===== src/rtl/apb_master_bridge.sv =====
// apb_master_bridge
// APB initiator. Takes one request at a time from a valid/ready port and runs
// it as an APB SETUP/ACCESS transfer. Waits for PREADY, returns PRDATA and
// PSLVERR as a one-cycle response pulse, and gives up on a slave that holds
// PREADY low for TIMEOUT_CYCLES access cycles (0 disables the timeout).

module apb_master_bridge #(
  parameter int ADDR_WIDTH     = 32,
  parameter int DATA_WIDTH     = 32,
  parameter int TIMEOUT_CYCLES = 16
) (
  input  logic                  clk,
  input  logic                  rst,
  // core-side request port
  input  logic                  req_valid,
  output logic                  req_ready,
  input  logic                  req_write,
  input  logic [ADDR_WIDTH-1:0] req_addr,
  input  logic [DATA_WIDTH-1:0] req_wdata,
  // core-side response port
  output logic                  rsp_valid,
  output logic [DATA_WIDTH-1:0] rsp_rdata,
  output logic                  rsp_err,
  output logic                  rsp_timeout,
  // APB initiator port
  output logic [ADDR_WIDTH-1:0] PADDR,
  output logic [DATA_WIDTH-1:0] PWDATA,
  output logic                  PWRITE,
  output logic                  PSEL,
  output logic                  PENABLE,
  input  logic [DATA_WIDTH-1:0] PRDATA,
  input  logic                  PREADY,
  input  logic                  PSLVERR
);

  // Counter is wide enough to hold TIMEOUT_CYCLES itself.
  localparam int              CNT_W         = (TIMEOUT_CYCLES > 0) ? $clog2(TIMEOUT_CYCLES + 1) : 1;
  localparam logic [CNT_W-1:0] TIMEOUT_LIMIT = CNT_W'(TIMEOUT_CYCLES);
  localparam bit              TIMEOUT_EN    = (TIMEOUT_CYCLES > 0);

  typedef enum logic [1:0] {
    ST_IDLE   = 2'd0,
    ST_SETUP  = 2'd1,
    ST_ACCESS = 2'd2,
    ST_RESP   = 2'd3
  } state_t;

  state_t           state_r;
  logic [CNT_W-1:0] wait_cnt_r;
  logic [CNT_W-1:0] wait_cnt_inc_s;
  logic             timeout_hit_s;

  // Ready only in IDLE, and forced low for as long as reset is held.
  assign req_ready = (state_r == ST_IDLE) & ~rst;

  // Timeout fires on the wait cycle that would bring the count to the limit.
  always_comb begin
    wait_cnt_inc_s = wait_cnt_r + CNT_W'(1);
    if (TIMEOUT_EN && (wait_cnt_inc_s == TIMEOUT_LIMIT)) begin
      timeout_hit_s = 1'b1;
    end else begin
      timeout_hit_s = 1'b0;
    end
  end

  // Transfer FSM: IDLE -> SETUP -> ACCESS -> RESP, all APB and response outputs registered.
  always_ff @(posedge clk or posedge rst) begin
    if (rst) begin
      state_r     <= ST_IDLE;
      wait_cnt_r  <= '0;
      PADDR       <= '0;
      PWDATA      <= '0;
      PWRITE      <= 1'b0;
      PSEL        <= 1'b0;
      PENABLE     <= 1'b0;
      rsp_valid   <= 1'b0;
      rsp_rdata   <= '0;
      rsp_err     <= 1'b0;
      rsp_timeout <= 1'b0;
    end else begin
      case (state_r)
        ST_IDLE: begin
          if (req_valid && req_ready) begin
            // Address/data/direction stay frozen until the next accept.
            PWRITE     <= req_write;
            PADDR      <= req_addr;
            PWDATA     <= req_wdata;
            PSEL       <= 1'b1;
            PENABLE    <= 1'b0;
            wait_cnt_r <= '0;
            state_r    <= ST_SETUP;
          end else begin
            state_r <= ST_IDLE;
          end
        end

        ST_SETUP: begin
          PENABLE <= 1'b1;
          state_r <= ST_ACCESS;
        end

        ST_ACCESS: begin
          if (PREADY) begin
            // A ready slave wins even on the cycle the timeout would fire.
            PSEL        <= 1'b0;
            PENABLE     <= 1'b0;
            rsp_valid   <= 1'b1;
            rsp_rdata   <= PWRITE ? '0 : PRDATA;
            rsp_err     <= PSLVERR;
            rsp_timeout <= 1'b0;
            state_r     <= ST_RESP;
          end else if (timeout_hit_s) begin
            PSEL        <= 1'b0;
            PENABLE     <= 1'b0;
            rsp_valid   <= 1'b1;
            rsp_rdata   <= '0;
            rsp_err     <= 1'b1;
            rsp_timeout <= 1'b1;
            state_r     <= ST_RESP;
          end else begin
            wait_cnt_r <= wait_cnt_inc_s;
            state_r    <= ST_ACCESS;
          end
        end

        ST_RESP: begin
          rsp_valid   <= 1'b0;
          rsp_rdata   <= '0;
          rsp_err     <= 1'b0;
          rsp_timeout <= 1'b0;
          state_r     <= ST_IDLE;
        end

        default: begin
          PSEL      <= 1'b0;
          PENABLE   <= 1'b0;
          rsp_valid <= 1'b0;
          state_r   <= ST_IDLE;
        end
      endcase
    end
  end

endmodule


===== config.mk =====
export PLATFORM = ihp-sg13g2
export DESIGN_NAME = apb_master_bridge
export DESIGN_NICKNAME = d
export VERILOG_FILES = /design/src/rtl/apb_master_bridge.sv
export SDC_FILE = /design/constraint.sdc
export NUM_CORES = 1
export LEC_CHECK = 0
export ABC_CLOCK_PERIOD_IN_PS = 4200
export BUFFER_PORTS_ARGS = -buffer_cell sg13g2_buf_1
export CORE_MARGIN = 20
export CORE_UTILIZATION = 48
export DETAILED_ROUTE_END_ITERATION = 7
export GPL_ROUTABILITY_DRIVEN = 0
export GPL_TIMING_DRIVEN = 0
export HOLD_SLACK_MARGIN = 0.05
export PLACE_DENSITY = 0.81
export SLEW_MARGIN = 10
export SYNTH_ARGS = -nofsm -noshare
export SYNTH_HDL_FRONTEND = slang
export SYNTH_SLANG_ARGS = --single-unit

===== constraint.sdc =====
create_clock -name clk -period 4.2 [get_ports clk]
set_input_delay 0.84 -clock clk [delete_from_list [all_inputs] [get_ports clk]]
set_output_delay 0.84 -clock clk [all_outputs]
set_load 0.01 [all_outputs]

======== Yosys cells after proc, flatten, opt, wreduce, memory -nomap -nowiden ========
Index checks and enable logic that the tools add are counted.
word-level totals
  logic and storage cells ................. 58
  register bits after elaboration ......... 109
  bits of input ports ..................... 102
  output and inout bits ................... 103
cells by class
  reductions and logical operators ........ 10
  multiplexer cells ....................... 26
  equality and inequality tests ........... 8
  $add $sub $neg .......................... 1
  bitwise logic cells ..................... 2
operators by type and width
  cell                                                                   number
  32-bit two-way mux                                                     3
  32-bit one-hot mux with 2 select lines                                 1
  5-bit two-way mux                                                      3
  1-bit two-way mux                                                      12
  5-bit one-hot mux with 2 select lines                                  1
  1-bit one-hot mux with 2 select lines                                  4
  2-bit one-hot mux with 4 select lines                                  1
  3-bit AND reduction                                                    2
  5-bit by 1-bit adder with 5-bit output, second input constant          1
  5-bit equality test, second input constant                             1
  2-bit equality test, second input constant                             2
  2-bit != test, second input constant                                   2
  2-bit AND reduction                                                    2
  4-bit AND reduction                                                    1
  2-bit nonzero test                                                     2
  3-bit != test, second input constant                                   1
  1-bit one-hot mux with 3 select lines                                  1
  3-bit nonzero test                                                     1
  2-bit by 1-bit equality test with 1-bit output, second input constant  1
  2-bit zero test                                                        1
  2-bit by 1-bit != test with 1-bit output, second input constant        1
  1-bit AND                                                              1
  1-bit logical AND                                                      1
  1-bit inverter                                                         1

======== Depth between registers and ports, before layout ========
Gate-level depths: netlist of run 1.
  depth in word-level cells ............... 6
  gate-level depth with buffers ........... 7
  depth with buffers taken out ............ 4

======== Worst setup path before layout of run 1 ========
No wires, ideal clock.
  path kind ............................... input to register
  from .................................... input rst
  to ...................................... register PWRITE
  path buffers ............................ 2
  stages .................................. 5
  arrival ................................. 3.198 ns
  data required time ...................... 4.081 ns
  setup slack ............................. 0.884 ns
  path through ............................ inv_1 > nand4_1 > buf_2 > buf_2 > mux2_1
on the way
  cells in the longest elaborated chain, start to end .. 4
RTL lines
  what                                  line  RTL
  start: declaration                    13    input logic rst,
  1-bit inverter                        54    assign req_ready = (state_r == ST_IDLE) & ~rst;
  1-bit AND                             54
  1-bit logical AND                     83    if (req_valid && req_ready) begin
  2-bit AND reduction (no source line)  --
  end signal: assignment                85    PWRITE <= req_write;
  end: declaration                      28    output logic PWRITE,
No other way between the ends.
A chain may end at the register's enable or synchronous reset.

======== Final worst setup path of run 1 ========
  from .................................... input rst
  to ...................................... register PWDATA[10]
on the way
  cells in the longest elaborated chain, start to end .. 4
RTL lines
  what                                  line  RTL
  1-bit inverter                        54
  1-bit AND                             54
  1-bit logical AND                     83
  2-bit AND reduction (no source line)  --
  end signal: assignment                87    PWDATA <= req_wdata;
  end: declaration                      27    output logic [DATA_WIDTH-1:0] PWDATA,
No other way between the ends.

==> flow_summary.json, run 1 <==
{
  "status": "complete, but fails checks",
  "violations": "max-fanout violations",
  "arrival_ns": 2.23,
  "postLayoutCoreUtil_pct": 63.1,
  "rows": 33,
  "synthCells": 343,
  "rsz0062_at_grt": "false",
  "yosysSeqAreaShare_pct": 66.9,
  "synth_nets": 445,
  "dpl_cell_area_sq_um": 9720,
  "tightest_slew_ns": 0.245,
  "multiInputGateArea_sq_um": 2180,
  "hold_depth": 2,
  "io_buffers": 204,
  "core_region_area_sq_um": 16000,
  "ys_types": 26,
  "cts_setup_buffers": 0,
  "skew_ns": 0.00464,
  "grtUsageTotal_pct": 8.20,
  "worstSkewPairLatency_ns": 0.33,
  "gr-usage-metal3_pct": 12.9,
  "ys.flop_type": "dfrbpq_1",
  "grt_pass1_wl_microns": 25800,
  "n_antenna_cell": 0,
  "chipHeight_microns": 169,
  "metal4_usage_pct": 0,
  "clock_sinks": 109,
  "taps": 0,
  "n_fill_cell": 812,
  "setup_viol": 0,
  "finish.instance_area_sq_um": 10100,
  "yosys_warnings": 1,
  "wl_per_cell_microns": 28.8,
  "use_metal2_pct": 20.8,
  "yosysTopAreaCell": "dfrbpq_1",
  "yosysTopAreaCellShare_pct": 66.9,
  "ys_ff_latch": 109,
  "critPathSlowestCell": "buf_1",
  "busiest_layer": "Metal2",
  "route.detailed.drc": 0,
  "die_x_microns": 169,
  "hold_buffers": 0,
  "period_minus_slack_ns": 2.01,
  "cp.required_ns": 4.42,
  "powerDensity_nw_per_um2": 368,
  "cts_buffers": 17,
  "tns_ns": 0,
  "dp.cells": 582,
  "ant_nets": 0,
  "slew_headroom_pct": 90.2,
  "vdd_drop_max_v": 0.00224,
  "seq_area_sq_um": 5340,
  "ioPinCount": 205,
  "worstSetupPathType": "input pin to flip-flop",
  "htreeDepth": 4,
  "power.total_mw": 3.73,
  "fin_nets": 703,
  "cp-end-kind": "flip-flop",
  "finalCritPeriodShare_pct": 48.0,
  "grt_pass1_vias": 3621,
  "cp_cell_sequence": "buf_1 > inv_1 > buf_1 > buf_1 > nand4_1 > buf_2 > buf_1 > buf_2 > buf_1 > mux2_1",
  "routed_wl_microns": 17300,
  "p_leak_nw": 428,
  "hold_viol": 0,
  "firstDrtPassIters": 4,
  "cp-start-kind": "input pin",
  "drtIter0Drc": 84,
  "detail_route.vias_per_cell": 5.32,
  "slew_violations": 0,
  "area_growth_pct": 26.8,
  "fmax_mhz": 496,
  "cap_violations": 0,
  "via_count": 3200,
  "clock_path_buffers": 2,
  "antenna_found_initial": 0,
  "path_max_fanout": 8,
  "cts_tree": "done",
  "cts_root_buf": "buf_4",
  "path_common_cell": "buf_1",
  "grt-ovfl-total": 0,
  "post_synth_main_area_contributors": "dfrbpq_1 67%, mux2_1 15%, o21ai_1 4.3%, nand2_1 3.3%, inv_1 2.9%",
  "final_cells": 602,
  "hpwl_microns": 14400,
  "grt_max_degree": 17,
  "reg2reg_depth": 9,
  "hp-class": "flip-flop to flip-flop",
  "start_util_pct": 49.7,
  "avgSynthCellArea_sq_um": 23.3,
  "drive_above_1_share_pct": 5.81,
  "syn_area_sq_um": 7980,
  "ctsResizeCount": 0,
  "drv_fanout": 1,
  "cpPeakStageDelay_ns": 0.20,
  "cts.clk_slew.worst_paths_ns": 0.04,
  "die_area_sq_um": 28500
}
[per-layer routing]
layer   vias to the layer above  wire (microns)
Metal5                        -               0
Metal4                        0             102
Metal3                       18            7830
Metal2                     1432            9410
Metal1                     1750               -
[cells in the final DEF (no fill, tap or decap)]
cell and n:
buf_1 242, dfrbpq_1 109, mux2_1 65, inv_1 45
o21ai_1 38, nand2_1 36, buf_8 20, buf_2 8
nor2_1 6, a21oi_1 6, nand4_1 4, a21o_1 3
a22oi_1 3, nand2b_1 2, and3_1 2, nor3_1 2
and4_2 1, buf_16 1, nand2b_2 1, nor2_2 1
a21oi_2 1, nor3_2 1, and2_1 1, nand3_1 1
a221oi_1 1, xor2_1 1, buf_4 1
[critical path, delay by kind of cell]
| kind | cells | cell delay [ns] |
|---|---|---|
| buffers and inverters | 8 | 1.06 |
| muxes | 1 | 0.19 |
| and+or+nand+nor | 1 | 0.14 |
[layout make-up]
class | count | area share (%)
inverters | 42 | 2.26
flip-flops and latches | 109 | 52.7
multi-input cells | 176 | 21.5
plain buffers | 16 | 2.31
clock buffers | 17 | 3.87
repair buffers | 239 | 17.1
clock inverters | 3 | 0.161
[final timing paths]
check	startpoint	endpoint	slack (ns)
min in group asynchronous	rst	PWDATA[8]	0.85
setup reg to reg	state_r[1]	PWDATA[10]	2.51
hold reg to reg	rsp_err	rsp_err	0.29
hold / removal	rsp_err	rsp_err	0.29
max in group asynchronous	rst	PADDR[3]	2.79
setup / recovery	rst	PWDATA[10]	2.19
[state kept, by name, summed over array words and instances (netlist names)]
register,cells
PADDR,32
PWDATA,32
rsp_rdata,32
wait_cnt_r,5
state_r,2
PENABLE,1
PSEL,1
PWRITE,1
rsp_err,1
rsp_timeout,1
rsp_valid,1
[where the power goes]
group | switching (mW) | internal (mW)
clock | 0.235 | 0.290
sequential | 0.159 | 2.08
combinational | 0.482 | 0.476
[synthesized netlist by cell type, types with 4 or more instances]
cell type and count:
dfrbpq_1 109, mux2_1 65, inv_1 42, o21ai_1 38
nand2_1 36, buf_2 8, a21oi_1 6, nor2_1 6
buf_8 4, nand4_1 4
[per-stage QoR]
step | setup slack [ns] | hold WS [ns]
after detailed placement | 1.84 | 0.275
after global placement | 0.195 | 0.272
after global routing | 2.08 | 0.299
after CTS | 2.17 | 0.286
final | 2.19 | 0.286
after floorplan | 0.884 | 0.287
[kinds of logic (layout without fill, tap and decap cells)]
logic type	count (synthesis)	in the layout	synth area share (%)
xor+xnor	1	1	0.182
mux	65	65	14.8
buf+inv	58	317	5.80
flops	109	109	66.9
compound gates	52	52	6.25
simple gates	58	58	6.09
Note: power is estimated with default switching activity, not from simulation.
==> run 2: changes to the inputs <==
Settings changed: ABC_AREA set to 1, ABC_CLOCK_PERIOD_IN_PS 4200 to 2040, CORE_UTILIZATION 48 to 49.
Clock period 4.2 ns to 2.04 ns, I/O delays scaled along.
==> flow_summary.json, run 2 <==
{
  "largestRegisters": "PADDR: 32 flops, PWDATA: 32 flops, rsp_rdata: 32 flops",
  "synthCells": 387,
  "wl_metal2_microns": 9670,
  "crit_buf_inv": 8,
  "tns_ns": 0,
  "die_x_microns": 171,
  "status": "complete, but fails checks",
  "wl_metal3_microns": 9000,
  "syn_area_sq_um": 8430,
  "io_buffers": 204,
  "worstSkewPairLatency_ns": 0.33,
  "antenna_found_initial": 0,
  "path_max_fanout": 8,
  "drtIter0Drc": 142,
  "cap_violations": 0,
  "cts_buffers": 17,
  "die_area_sq_um": 29300,
  "drv_fanout": 1,
  "final_cells": 652,
  "fin_nets": 753,
  "period_minus_slack_ns": 1.88,
  "cpPeakStageDelay_ns": 0.24,
  "skew_ns": 0.00335,
  "post_synth_main_area_contributors": "dfrbpq_1 63%, mux2_1 14%, nand2_1 5.0%, nand2_2 4.4%, nand3_1 4.2%",
  "ys_ff_latch": 109,
  "synth_comb_area_leader": "simple AND/OR/NAND/NOR gates",
  "cp.required_ns": 2.25,
  "mostFrequentLayoutCells": "254 x buf_1, 109 x dfrbpq_1, 64 x mux2_1",
  "area_growth_pct": 26.0,
  "htreeDepth": 4,
  "core_region_area_sq_um": 16300,
  "metal4_length_microns": 190,
  "synth_common_cells": "109 x dfrbpq_1, 64 x mux2_1, 58 x nand2_1, 39 x nand3_1, 34 x nand2_2",
  "ctsResizeCount": 0,
  "drive_above_1_share_pct": 10.9,
  "crit_family": "buffers and inverters",
  "yosysTopAreaCellShare_pct": 63.3,
  "grt_pass1_wl_microns": 28200,
  "ys.flop_type": "dfrbpq_1",
  "slew_headroom_pct": 89.0,
  "yosysTopAreaCell": "dfrbpq_1",
  "grt-ovfl-total": 0,
  "yosys.area_share.simple_pct": 18.5,
  "hpwl_microns": 15700,
  "chipHeight_microns": 171,
  "setup_viol": 0,
  "ant_nets": 0,
  "cts_tree": "done",
  "ioPinCount": 205,
  "worstSetupPathType": "flip-flop to flip-flop",
  "finalCritPeriodShare_pct": 92.3,
  "ys_types": 20,
  "synth_compound_area_share_pct": 0.538,
  "vdd_drop_max_v": 0.0134,
  "start_util_pct": 51.8,
  "slew_violations": 0,
  "detail_route.vias_per_cell": 5.38,
  "via_count": 3506,
  "tightest_slew_ns": 0.276,
  "rows": 33,
  "wl_per_cell_microns": 28.9,
  "synth-xor-area-share_pct": 0,
  "synth.most_common_cell": "dfrbpq_1",
  "fmax_mhz": 531,
  "clock_path_buffers": 2,
  "p_leak_nw": 425,
  "layout_commonest_cell": "buf_1",
  "grt_max_degree": 17,
  "cts_setup_buffers": 0,
  "yosys_warnings": 1,
  "yosysSeqAreaShare_pct": 63.3,
  "n_antenna_cell": 0,
  "clock_sinks": 109,
  "grt_pass1_vias": 3826,
  "routed_wl_microns": 18900,
  "hold_viol": 0,
  "cts_root_buf": "buf_4",
  "muxShareOfSynthArea_pct": 13.8,
  "arrival_ns": 2.09,
  "taps": 0,
  "cts.clk_slew.worst_paths_ns": 0.04,
  "avgSynthCellArea_sq_um": 21.8,
  "firstDrtPassIters": 4,
  "violations": "max-fanout violations",
  "route.detailed.drc": 0,
  "hold_buffers": 0,
  "grtUsageTotal_pct": 8.70,
  "cp-start-kind": "flip-flop",
  "synth_nets": 489,
  "powerDensity_nw_per_um2": 715,
  "hp-class": "input pin to flip-flop",
  "dp.cells": 632,
  "cp-end-kind": "flip-flop",
  "critPathSlowestCell": "buf_1",
  "cp_cell_sequence": "buf_8 > buf_1 > inv_4 > nor2_2 > inv_2 > nor2_2 > nand2_2 > buf_8 > buf_1 > nand2_2 > buf_8 > buf_1 > nand2_2 > nand2_1",
  "rsz0062_at_grt": "false"
}
==> run 2: cell count changes after synthesis, sizes merged, moves of 7 or more <==
| cell | previous run | this run |
|---|---|---|
| buf | 16 | 23 |
| nand2 | 36 | 92 |
| nor2b | 0 | 32 |
| o21ai | 38 | 0 |
| nand3 | 1 | 39 |
| inv | 42 | 10 |
==> run 2: cell families after synthesis <==
| group | count (synthesis) |
|---|---|
| muxes | 64 |
| buffers and inverters | 33 |
| DFF | 109 |
| and+or+nand+nor | 176 |
| AOI/OAI and AO/OA | 5 |
==> run 2: worst reg2reg max path, stage by stage (launching register included) <==
cell and delay, ns:
dfrbpq_1 0.19, buf_8 0.07, buf_1 0.19, inv_4 0.06
nor2_2 0.12, inv_2 0.08, nor2_2 0.08, nand2_2 0.08
buf_8 0.08, buf_1 0.14, nand2_2 0.15, buf_8 0.12
buf_1 0.24, nand2_2 0.10, nand2_1 0.05
==> run 2: per-stage QoR <==
| stage | setup slack, ns | hold WS, ns | instance area [sq um] | power, mW | util [%] |
|---|---|---|---|---|---|
| 4_1_cts | 0.181 | 0.239 | 10600 | 7.66 | 65.2 |
| 5_1_grt | 0.0616 | 0.229 | 10600 | 7.97 | 65.2 |
| 3_5_place_dp | 0.198 | 0.277 | 10200 | 6.57 | 62.7 |
| 3_3_place_gp | 0.0699 | 0.274 | 9910 | 6.42 | 60.9 |
| 2_1_floorplan | 0.470 | 0.276 | 8430 | 5.64 | - |
| 6_report | 0.157 | 0.252 | 10600 | 7.59 | 65.2 |
==> run 2: path summary, 6_finish.rpt <==
path	from	endpoint	slack [ns]	cells past startpoint
max	state_r[1]	rsp_rdata[9]	0.16	14
min	req_write	PWRITE	0.25	3
max reg2reg	state_r[1]	rsp_rdata[9]	0.16	14
min reg2reg	rsp_rdata[27]	rsp_rdata[27]	0.28	2
max in group asynchronous	rst	PWDATA[7]	0.88	6
min in group asynchronous	rst	PWRITE	0.59	4
==> run 2: power breakdown <==
part / switching, mW / internal [mW]
Clock: 0.485 / 0.596
Sequential: 0.324 / 4.16
Combinational: 1.06 / 0.954
Total: 1.87 / 5.71
==> run 2: area by class of cell <==
| class | count | area (sq um) |
|---|---|---|
| clock inverters | 3 | 16.3 |
| inverters | 10 | 63.5 |
| clock buffers | 17 | 392 |
| repair buffers | 245 | 1780 |
| flip-flops and latches | 109 | 5340 |
| multi-input cells | 245 | 2770 |
| fillers | 764 | 5670 |
| plain buffers | 23 | 265 |
==> run 2: routing by layer <==
metal / vias up / track usage, % / part of all wire (%)
Metal2: 1584 / 20.9 / 51
Metal4: 0 / 0.126 / 1.0
Metal3: 34 / 14.5 / 48
Metal5: - / 0 / 0
Metal1: 1888 / - / -
